<file path="config.mk">
export PLATFORM = ihp-sg13g2
export DESIGN_NAME = led_uart_reporter
export DESIGN_NICKNAME = d
export VERILOG_FILES = /design/src/rtl/led_uart_reporter.sv
export SDC_FILE = /design/constraint.sdc
export NUM_CORES = 1
export LEC_CHECK = 0
export BUFFER_PORTS_ARGS = -buffer_cell sg13g2_buf_2
export CORE_ASPECT_RATIO = 2
export CORE_MARGIN = 20
export CORE_UTILIZATION = 60
export CTS_CLUSTER_SIZE = 6
export DETAILED_ROUTE_END_ITERATION = 16
export PLACE_DENSITY = 0.79
export SYNTH_ARGS = -nofsm -noshare
export SYNTH_HDL_FRONTEND = slang
export SYNTH_SLANG_ARGS = --single-unit
</file>
<file path="constraint.sdc">
create_clock -name Clock -period 4 [get_ports Clock]
set_clock_uncertainty 0.2 [all_clocks]
set_input_delay 0.4 -clock Clock [delete_from_list [all_inputs] [get_ports Clock]]
set_output_delay 0.4 -clock Clock [all_outputs]
set_load 0.005 [all_outputs]
</file>
<file path="src/rtl/led_uart_reporter.sv">
// led_uart_reporter
//   Watches the ALU's LED register and sends every new value as one
//   UART 8N1 frame (LSB first, idle high). Changes are buffered in a
//   small circular FIFO so bursts of LED updates are not lost while a
//   frame is on the wire. If a change arrives while the FIFO is full and
//   no byte leaves that cycle, the change is dropped and a sticky
//   overflow flag is raised.
//
// Parameters
//   CLKS_PER_BIT  clock cycles per UART bit (>= 2)
//   FIFO_DEPTH    bytes buffered between change detector and transmitter
//
// Ports
//   Clock       sole clock, rising edge
//   Reset       synchronous, active-high reset
//   iLed[7:0]   LED register value
//   oTx         UART serial line (registered, idle high)
//   oBusy       high while the FIFO holds data or a frame is in progress
//   oOverflow   sticky: a change was dropped because the FIFO was full
//   oFifoCount  current FIFO occupancy, 0..FIFO_DEPTH

module led_uart_reporter #(
    parameter int CLKS_PER_BIT = 434,
    parameter int FIFO_DEPTH   = 4
) (
    input  logic       Clock,
    input  logic       Reset,
    input  logic [7:0] iLed,
    output logic       oTx,
    output logic       oBusy,
    output logic       oOverflow,
    output logic [2:0] oFifoCount
);

    localparam int               PTR_W     = (FIFO_DEPTH > 1) ? $clog2(FIFO_DEPTH) : 1;
    localparam logic [PTR_W-1:0] PTR_LAST  = PTR_W'(FIFO_DEPTH - 1);
    localparam logic [2:0]       DEPTH_CNT = 3'(FIFO_DEPTH);
    localparam logic [15:0]      BAUD_LAST = 16'(CLKS_PER_BIT - 1);

    typedef enum logic [1:0] {
        IDLE,
        START,
        DATA,
        STOP
    } txState_t;

    // Change detector and FIFO
    logic [7:0]       rLast;
    logic [7:0]       fifoMem [FIFO_DEPTH];
    logic [PTR_W-1:0] wrPtr;
    logic [PTR_W-1:0] rdPtr;
    logic [2:0]       count;
    logic             pushReq;
    logic             push;
    logic             drop;

    // Transmitter
    txState_t    state;
    txState_t    stateNext;
    logic [15:0] baudCnt;
    logic [15:0] baudCntNext;
    logic [2:0]  bitIdx;
    logic [2:0]  bitIdxNext;
    logic [7:0]  shiftReg;
    logic [7:0]  shiftRegNext;
    logic        txReg;
    logic        txNext;
    logic        pop;
    logic        baudDone;

    assign pushReq  = (iLed != rLast);
    // A full FIFO still accepts a byte when the head leaves in the same cycle.
    assign push     = pushReq && ((count != DEPTH_CNT) || pop);
    assign drop     = pushReq && (count == DEPTH_CNT) && !pop;
    assign baudDone = (baudCnt == BAUD_LAST);

    // Next-state and next-output logic. oTx is registered, so txNext is
    // the line level belonging to the state being entered.
    always_comb begin
        stateNext    = state;
        baudCntNext  = baudCnt;
        bitIdxNext   = bitIdx;
        shiftRegNext = shiftReg;
        txNext       = txReg;
        pop          = 1'b0;

        case (state)
            IDLE: begin
                txNext = 1'b1;
                if (count != '0) begin
                    pop          = 1'b1;
                    shiftRegNext = fifoMem[rdPtr];
                    baudCntNext  = '0;
                    stateNext    = START;
                    txNext       = 1'b0;
                end
            end
            START: begin
                if (baudDone) begin
                    baudCntNext = '0;
                    bitIdxNext  = '0;
                    stateNext   = DATA;
                    txNext      = shiftReg[0];
                end else begin
                    baudCntNext = baudCnt + 16'd1;
                end
            end
            DATA: begin
                if (baudDone) begin
                    baudCntNext = '0;
                    if (bitIdx == 3'd7) begin
                        stateNext = STOP;
                        txNext    = 1'b1;
                    end else begin
                        // Shift first; the next bit out is the new bit 0.
                        bitIdxNext   = bitIdx + 3'd1;
                        shiftRegNext = shiftReg >> 1;
                        txNext       = shiftReg[1];
                    end
                end else begin
                    baudCntNext = baudCnt + 16'd1;
                end
            end
            STOP: begin
                if (baudDone) begin
                    baudCntNext = '0;
                    if (count != '0) begin
                        // Back-to-back frames: no idle bit between them.
                        pop          = 1'b1;
                        shiftRegNext = fifoMem[rdPtr];
                        stateNext    = START;
                        txNext       = 1'b0;
                    end else begin
                        stateNext = IDLE;
                        txNext    = 1'b1;
                    end
                end else begin
                    baudCntNext = baudCnt + 16'd1;
                end
            end
            default: begin
                stateNext = IDLE;
                txNext    = 1'b1;
            end
        endcase
    end

    always_ff @(posedge Clock) begin
        if (Reset) begin
            state     <= IDLE;
            baudCnt   <= '0;
            bitIdx    <= '0;
            shiftReg  <= '0;
            txReg     <= 1'b1;
            rLast     <= 8'h00;
            wrPtr     <= '0;
            rdPtr     <= '0;
            count     <= '0;
            oOverflow <= 1'b0;
        end else begin
            state    <= stateNext;
            baudCnt  <= baudCntNext;
            bitIdx   <= bitIdxNext;
            shiftReg <= shiftRegNext;
            txReg    <= txNext;
            rLast    <= iLed;

            if (push) begin
                wrPtr <= (wrPtr == PTR_LAST) ? '0 : wrPtr + 1'b1;
            end
            if (pop) begin
                rdPtr <= (rdPtr == PTR_LAST) ? '0 : rdPtr + 1'b1;
            end

            case ({push, pop})
                2'b10:   count <= count + 3'd1;
                2'b01:   count <= count - 3'd1;
                default: count <= count;
            endcase

            if (drop) begin
                oOverflow <= 1'b1;
            end
        end
    end

    // Storage has no reset; occupancy is tracked by the pointers and count.
    always_ff @(posedge Clock) begin
        if (!Reset && push) begin
            fifoMem[wrPtr] <= iLed;
        end
    end

    assign oTx        = txReg;
    assign oBusy      = (state != IDLE) || (count != '0);
    assign oFifoCount = count;

endmodule

</file>
==> metrics.txt, run 1 <==
final worst path period need=1.98 ns; Metal3 Wirelength=3870 um; complex-gate fraction of the synthesized area=7.25%; wl on Metal2=7750 um; Simple-Gate Fraction of Synth Area=17.6%; Die W=118 um; syn avg cell area=19.7 sq um; Final Cycle Share=49.6%; Metal4 WL=498 um; total grt overflow=0; diode count=0; Worst Hold Class=flop to flop; n_taps=0; Starting Density=62.1%; hold endpoint=oOverflow; largest net degree at the start of global routing=17; wire per inst=25.2 um; CTS tree=built; vias post-DR=2939; max-cap violation count=0; failing checks=fanout limit; area of the mapped netlist=7260 sq um; Die Footprint=23000 sq um; Final Util=74.5%; Rows=40; Power Density=342 nW/um^2; r2r endpoint=shiftReg[7]; final hold vios=0; status=finished, violations left; P&R area growth vs syn=19.9%; biggest area consumer among synthesized cells=dfrbpq_1; CTS Buffer Depth=2; clock sink count=80; Setup Fix Bufs, Post-CTS=0; clock latency at the later pin of the worst-skew pair=0.30 ns; Register Area=3920 sq um; CP bufs+invs=1; Post-DRT Antenna Nets=0; post-synthesis register bit count=80; Ports=16; overall routing resource usage=7.62%; Post-synth top flop=dfrbpq_1; max frequency=0.504 GHz; H-Tree Depth=4; R2R setup slack=2.02 ns; Yosys warnings=1; Reg clk slew, reported paths=0.03 ns; Setup-failing EPs final=0; Max VDD drop=0.00472 V; CP endpoint kind=flop; Clk Tree Root Cell=buf_8; Yosys cell types=33; Crit path top cell by count=nand3_1; post-synth top area share=54.0%; number of CTS-inserted buffers=17; area of the core=11700 sq um; design area=8710 sq um; CTS Hold Bufs=0; Worst path slowest cell=nand4_1; CP max stage delay=0.49 ns; HP Start=oOverflow; CTS resizes=0; Worst slew margin=80.0%; Power, Total=2.98 mW; die height=196 um; DR DRC count=0; post-synthesis xor/xnor area fraction=3.40%; placed instance area=7960 sq um; placer congestion estimate=0.478; fin worst setup slack=2.02 ns; initial antenna violation count=0; routed vias/inst=6.11; RR Startpoint=baudCnt[4]; Post-Place Setup Slack=1.89 ns; Required @ worst endpoint=3.96 ns; hold depth=2; total negative slack=0 ns; mux cell area share after synthesis=15.2%; Port Buffer Count=15; Crit Path Category=flop to flop; Routed WL=12100 um; reg2reg path depth=7; max-fanout violation count=1; fillcell total=507; Final Max Slew Viols=0; share of cells above drive strength 1=8.73%; Slew @ Worst Pin=0.502 ns; register area share after synthesis=54.0%; CP Cell Sequence=nand3_1, nor4_2, nand4_1, a21oi_2, buf_1, nand3_1, a21oi_1; DPL Wire Length=9160 um; largest family of logic cells by synthesized area=simple AND/OR/NAND/NOR gates; startpoint types=flop; Leak=241 nW; Critical Path AT=1.95 ns; vias in the first global route=2862; Synth Instances=369; synth top area cells=dfrbpq_1 (54%), mux2_1 (11%), mux4_1 (4.2%); RSZ-0062 raised after global routing=false; DR iter-0 viols=143; CP top delay family=simple AND/OR/NAND/NOR gates; TritonRoute pass-1 iters=4; multi-input logic area=3160 sq um; final net count=493; global-route wire length before repair=19000 um; crit path max fanout=8; crit path from=baudCnt[4]
[how the worst max path moves through the flow]
stage	to	depth (start not counted)
after floorplan	fifoMem[1][0]	7
after CTS	oBusy	5
final	shiftReg[7]	7
after detailed placement	fifoMem[1][4]	8
after global placement	fifoMem[1][5]	8
after global routing	shiftReg[7]	7
[routing by layer]
layer	share of wire, %	vias to the layer above	global-route usage (%)
Metal5	0	-	0
Metal4	4.1	0	0.0813
Metal3	32	76	8.62
Metal2	64	1346	23.7
Metal1	-	1517	-
[synthesized netlist by cell type (4+ instances only)]
cell,count
dfrbpq_1,80
mux2_1,44
a21oi_1,28
nand2_1,28
nor2_1,28
nor2b_1,15
o21ai_1,15
nand2b_1,14
nand3_1,13
xor2_1,13
buf_1,9
nor3_1,9
inv_1,8
mux4_1,8
a22oi_1,6
buf_2,6
nand4_1,6
or2_1,5
and2_1,4
xnor2_1,4
[layout by cell type (no fill, tap or decap), types with 4 or more instances in the layout]
master	n
nand4_1	6
nor2_1	28
or2_1	5
mux2_1	44
buf_16	16
nor3_1	9
nor2b_1	15
buf_2	15
nand2b_1	14
a22oi_1	6
mux4_1	8
and2_1	4
a21oi_1	28
inv_1	8
o21ai_1	15
buf_1	17
tiehi	80
xor2_1	13
xnor2_1	4
dfrbpq_1	80
nand2_1	28
nand3_1	13
[worst reg2reg max path, delay by kind of cell (launching register included)]
kind	cells	stage delay, ns
and+or+nand+nor	4	1.02
AOI/OAI and AO/OA	2	0.25
DFF	1	0.23
buffers and inverters	1	0.17
[metrics by stage]
stage	cells	hold WS, ns
global route	481	0.0755
CTS	481	0.0911
floorplan	448	0.0776
detailed placement	464	0.0851
finish	481	0.0892
global placement	464	0.0887
[area by class of cell]
class                           instances  share of cell area [%]
Timing Repair Buffer                   32                    2.98
Multi-Input combinational cell        264                    36.2
Tie cell                               80                    6.67
Inverter                                8                   0.500
Sequential cell                        80                    45.0
Clock buffer                           17                    8.61
[cells by family after synthesis]
| group | Yosys count |
|---|---|
| other | 1 |
| muxes | 52 |
| DFF | 80 |
| buffers and inverters | 24 |
| xor gates and xnor gates | 17 |
| and+or+nand+nor | 141 |
| AOI/OAI and AO/OA | 54 |
[registers in the layout, summed over array words and instances (netlist names), named ones only]
name	cells
oOverflow	1
rdPtr	2
oFifoCount	3
oTx	1
rLast	8
fifoMem	32
shiftReg	8
wrPtr	2
state	2
bitIdx	3
baudCnt	16
[report_power, final]
part,internal (mW),switching (mW),total (mW)
Clock,0.597,0.245,0.843
Sequential,1.40,0.115,1.52
Combinational,0.324,0.298,0.621
Total,2.32,0.657,2.98
Power figures use the tool's default switching activity.
==> inputs of run 2 (changes only) <==
- clock period: 4 -> 2.1 ns (I/O delays scaled with it)
==> run 2 against run 1 <==
- sequential share of layout area shrank 0.74 points
- global-route usage grew 0.22 points
- the run still ends with fanout limit unresolved
- highest routed layer unchanged
- critical path type is now input pin to flop
- final area grew 1.7%
- cell count grew 2.1%
- clock power grew 91%
- critical endpoint is now fifoMem[3][4]
==> metrics.txt, run 2 (synthesized netlist as in run 1, its figures left out) <==
status=finished, violations left (unchanged); failing checks=fanout limit (unchanged); CP max stage delay=0.36 ns (was 0.49 ns); clock latency at the later pin of the worst-skew pair=0.30 ns (about the same); DR iter-0 viols=129 (was 143); RSZ-0062 raised after global routing=false (unchanged); wl on Metal2=8090 um (was 7750 um); final net count=503 (was 493); placed instance area=7970 sq um (was 7960 sq um); Critical Path AT=1.95 ns (about the same); Die W=118 um (unchanged); Clk Tree Root Cell=buf_8 (unchanged); Slew @ Worst Pin=0.423 ns (was 0.502 ns); Crit Path Category=input pin to flop (was flop to flop); most frequent cells in the layout=dfrbpq_1 (80), tiehi (80), mux2_1 (44) (unchanged); Final Max Slew Viols=0 (unchanged); CP Cell Sequence=dlygate4sd3_1, buf_2, xor2_1, nor4_1, nand2_1, buf_1, nand3_1, or2_1, mux2_1 (was nand3_1, nor4_2, nand4_1, a21oi_2, buf_1, nand3_1, a21oi_1); WHS=0.0414 ns (was 0.0892 ns); Ports=16 (unchanged); largest net degree at the start of global routing=17 (unchanged); crit path from=iLed[0] (was baudCnt[4]); startpoint types=input pin (was flop); Reg with most FFs=fifoMem (unchanged); crit path max fanout=8 (unchanged); vias post-DR=2926 (was 2939); overall routing resource usage=7.84% (was 7.62%); wire per inst=24.8 um (was 25.2 um); TritonRoute pass-1 iters=4 (unchanged); fillcell total=479 (was 507); Post-DRT Antenna Nets=0 (unchanged); Setup-failing EPs final=0 (unchanged); Max VDD drop=0.00835 V (was 0.00472 V); Starting Density=62.1% (unchanged); CP top delay family=simple AND/OR/NAND/NOR gates (unchanged); R2R setup slack=0.16 ns (was 2.02 ns); Power, Total=5.69 mW (was 2.98 mW); RR Startpoint=baudCnt[4] (unchanged); routed vias/inst=5.96 (was 6.11); H-Tree Depth=4 (unchanged); Required @ worst endpoint=2.07 ns (was 3.96 ns); total grt overflow=0 (unchanged); CP bufs+invs=3 (was 1); Port Buffer Count=15 (unchanged); n_taps=0 (unchanged); initial antenna violation count=0 (unchanged); Worst path slowest cell=dlygate4sd3_1 (was nand4_1); HP Start=Reset (was oOverflow); Worst slew margin=83.1% (was 80.0%); final hold vios=0 (unchanged); Rows=40 (unchanged); total negative slack=0 ns (unchanged); vias in the first global route=2935 (was 2862); Final Cycle Share=94.2%; Setup Fix Bufs, Post-CTS=0 (unchanged); number of CTS-inserted buffers=17 (unchanged); Worst Hold Class=input pin to flop (was flop to flop); DPL Wire Length=9170 um (was 9160 um); share of cells above drive strength 1=8.55% (was 8.73%); global-route wire length before repair=19500 um (was 19000 um); P&R area growth vs syn=21.9% (was 19.9%); max-cap violation count=0 (unchanged); Metal4 WL=356 um (was 498 um); CTS Buffer Depth=2 (unchanged); max-fanout violation count=1 (unchanged); clock sink count=80 (unchanged); Routed WL=12200 um (was 12100 um); max reg flops=32 (unchanged); Die Footprint=23000 sq um (unchanged); top sig layer=Metal4 (unchanged); max frequency=0.506 GHz; diode count=0 (unchanged); Metal3 Wirelength=3750 um (was 3870 um); Power Density=643 nW/um^2 (was 342 nW/um^2); DR DRC count=0 (unchanged); Reg clk slew, reported paths=0.03 ns (about the same); top flop regs=fifoMem x32, baudCnt x16 (unchanged); CP endpoint kind=flop (unchanged); Leak=238 nW (was 241 nW); final worst path period need=1.98 ns; placer congestion estimate=0.472 (was 0.478); CTS tree=built (unchanged); die height=196 um (unchanged); area of the core=11700 sq um (unchanged); design area=8850 sq um (was 8710 sq um)
-- run 2: cell count changes in the layout (fill, tap and decap cells not counted) --
cell	change
dlygate4sd3_1	+8
buf_1	+2
-- run 2: layer usage --
metal,vias up,track usage [%]
Metal5,-,0
Metal2,1327,24.4
Metal4,0,0.0813
Metal3,63,8.82
Metal1,1536,-
-- run 2: cell type report --
class	instances	area (sq um)	share of cell area, %
clock buffer	17	749	8.46
inverter	8	43.5	0.492
timing repair buffer	42	405	4.57
multi-input combinational	264	3160	35.6
sequential	80	3920	44.3
tie	80	581	6.56
-- run 2: worst min-delay path: stages --
cell     delay (ns)
buf_2          0.06
buf_1          0.16
a21oi_1        0.06
-- run 2: repair_timing --
action,CTS,global route
gates resized for setup,0,0
hold endpoints to repair,40,0
hold buffers,8,0
-- run 2: per-stage QoR --
| step | utilization [%] | std cells | setup WS [ns] |
|---|---|---|---|
| 6_report | 75.8 | 491 | 0.122 |
| 5_1_grt | 75.8 | 491 | 0.0489 |
| 4_1_cts | 75.8 | 491 | 0.146 |
| 3_5_place_dp | 68.2 | 466 | 0.205 |
| 3_3_place_gp | 68.2 | 466 | 0.224 |
| 2_1_floorplan | - | 448 | 0.587 |
-- run 2: final timing paths --
| path | cells after the start | end |
|---|---|---|
| worst max-delay path | 9 | fifoMem[3][4] |
| worst min-delay path | 3 | shiftReg[4] |
| worst max register to register | 7 | fifoMem[1][2] |
| worst min register to register | 2 | oOverflow |
-- run 2: power breakdown --
group / internal [mW] / total [mW] / switching, mW
Sequential: 2.67 / 2.89 / 0.220
Clock: 1.14 / 1.61 / 0.473
Combinational: 0.624 / 1.19 / 0.565
==> inputs of run 3 (changes only) <==
- CELL_PAD_IN_SITES_DETAIL_PLACEMENT: not set -> 0
- CELL_PAD_IN_SITES_GLOBAL_PLACEMENT: not set -> 2
- CORE_UTILIZATION: 60 -> 44
- PLACE_DENSITY: 0.79 -> not set
- PLACE_DENSITY_LB_ADDON: not set -> 0.3
- SKIP_LAST_GASP: not set -> 1
==> run 3 against run 2 <==
- the run still ends with fanout limit unresolved
- sequential share of layout area fell by 0.091 points
- cell count rose by 0.20%
- critical path depth fell by 1
- combinational power barely moved
- worst setup slack improved by 0.12 ns
==> metrics.txt, run 3 (synthesized netlist as in run 1, its figures left out) <==
final hold vios=0 (unchanged); Routed WL=12000 um (was 12200 um); Leak=502 nW (was 238 nW); Worst Hold Class=flop to flop (was input pin to flop); final worst path period need=1.86 ns (was 1.98 ns); initial antenna violation count=0 (unchanged); Power Density=638 nW/um^2 (was 643 nW/um^2); max-fanout violation count=1 (unchanged); n_taps=0 (unchanged); CP top delay family=simple AND/OR/NAND/NOR gates (unchanged); share of cells above drive strength 1=8.74% (was 8.55%); diode count=0 (unchanged); vias in the first global route=2881 (was 2935); max-cap violation count=0 (unchanged); Die Footprint=29000 sq um (was 23000 sq um); top flop regs=fifoMem x32, baudCnt x16 (unchanged); CTS tree=built (unchanged); crit path max fanout=8 (unchanged); Port Buffer Count=15 (unchanged); Worst path slowest cell=dlygate4sd3_1 (unchanged); Ports=16 (unchanged); CP bufs+invs=2 (was 3); Reg clk slew, reported paths=0.03 ns (about the same); overall routing resource usage=6.09% (was 7.84%); Die W=131 um (was 118 um); total grt overflow=0 (unchanged); routed vias/inst=5.80 (was 5.96); Setup-failing EPs final=0 (unchanged); fillcell total=868 (was 479); DR iter-0 viols=111 (was 129); largest net degree at the start of global routing=17 (unchanged); Reg with most FFs=fifoMem (unchanged); status=finished, violations left (unchanged); max frequency=0.538 GHz (was 0.506 GHz); RSZ-0062 raised after global routing=false (unchanged); TritonRoute pass-1 iters=4 (unchanged); startpoint types=input pin (unchanged); vias post-DR=2852 (was 2926); placed insts=466 (unchanged); failing checks=fanout limit (unchanged); Clk Tree Root Cell=buf_8 (unchanged); Final Cycle Share=88.5% (was 94.2%); DR DRC count=0 (unchanged); Final Max Slew Viols=0 (unchanged); Post-DRT Antenna Nets=0 (unchanged); H-Tree Depth=4 (unchanged); P&R area growth vs syn=22.2% (was 21.9%); number of CTS-inserted buffers=17 (unchanged); Slew @ Worst Pin=0.435 ns (was 0.423 ns); max reg flops=32 (unchanged); Starting Density=45.3% (was 62.1%); clock sink count=80 (unchanged); area of the core=16000 sq um (was 11700 sq um); CP max stage delay=0.36 ns (about the same); clock latency at the later pin of the worst-skew pair=0.30 ns (about the same); Worst slew margin=82.7% (was 83.1%); DPL Wire Length=9240 um (was 9170 um); R2R setup slack=0.35 ns (was 0.16 ns); most frequent cells in the layout=dfrbpq_1 (80), tiehi (80), mux2_1 (44) (unchanged); Required @ worst endpoint=2.08 ns (was 2.07 ns); CP Cell Sequence=dlygate4sd3_1, buf_2, xor2_1, nor4_1, nand2_1, nand3_1, or2_1, mux2_1 (was dlygate4sd3_1, buf_2, xor2_1, nor4_1, nand2_1, buf_1, nand3_1, or2_1, mux2_1); CP endpoint kind=flop (unchanged); CTS Buffer Depth=2 (unchanged); wire per inst=24.4 um (was 24.8 um); Layout Cells excl Fill=492 (was 491); placer congestion estimate=0.485 (was 0.472); Critical Path AT=1.83 ns (was 1.95 ns); total negative slack=0 ns (unchanged); global-route wire length before repair=19000 um (was 19500 um); Rows=47 (was 40); Crit Path Category=input pin to flop (unchanged); Max VDD drop=0.00402 V (was 0.00835 V); final net count=504 (was 503); die height=222 um (was 196 um)
## run 3: cell types whose count changed in the layout (fill, tap and decap cells not counted)
cell           previous run  this run
buf_1                    19        18
buf_2                    15        16
dlygate4sd3_1             8         9
## run 3: worst min-delay path, stage by stage (launching register included)
cell	delay, ns
dfrbpq_1	0.18
nand2b_1	0.04
a21oi_1	0.05
## run 3: cell type report
class / instances / area, sq um / share of cell area (%)
clock buffers: 17 / 749 / 8.45
inverters: 8 / 43.5 / 0.491
multi-input cells: 264 / 3160 / 35.6
flip-flops and latches: 80 / 3920 / 44.2
tie cells: 80 / 581 / 6.55
repair buffers: 43 / 423 / 4.77
## run 3: stage by stage
| stage | total power, mW | utilization (%) | hold WS, ns | cell area [sq um] | setup WS [ns] |
|---|---|---|---|---|---|
| 2_1_floorplan | 3.73 | - | 0.0776 | 7830 | 0.587 |
| 3_3_place_gp | 4.05 | 49.7 | 0.0897 | 7970 | 0.228 |
| 3_5_place_dp | 4.07 | 49.7 | 0.0987 | 7970 | 0.247 |
| 4_1_cts | 5.71 | 55.3 | 0.107 | 8870 | 0.175 |
| 5_1_grt | 5.92 | 55.3 | 0.124 | 8870 | 0.0794 |
| 6_report | 5.66 | 55.3 | 0.106 | 8870 | 0.241 |
## run 3: power breakdown
part,internal [mW],switching (mW),total (mW)
sequential,2.67,0.209,2.88
clock,1.14,0.478,1.62
combinational,0.625,0.544,1.17
total,4.43,1.23,5.66
## run 3: layer usage
metal | vias up | wire, um | track usage (%)
Metal5 | - | 0 | 0
Metal3 | 37 | 4060 | 7.29
Metal4 | 0 | 157 | 0
Metal2 | 1281 | 7790 | 18.7
Metal1 | 1534 | - | -
## run 3: worst paths after layout
kind              cells past startpoint   startpoint       endpoint
setup / recovery                      8      iLed[4]  fifoMem[3][1]
hold / removal                        2  shiftReg[5]    shiftReg[5]
setup reg to reg                      6   baudCnt[2]    baudCnt[15]
hold reg to reg                       2  shiftReg[5]    shiftReg[5]
## run 3: timing repair
| action | in CTS | in global routing |
|---|---|---|
| hold buffers | 9 | 0 |
| hold endpoints to repair | 44 | 0 |
| setup buffers | 0 | 0 |
| resized for setup | 0 | 0 |
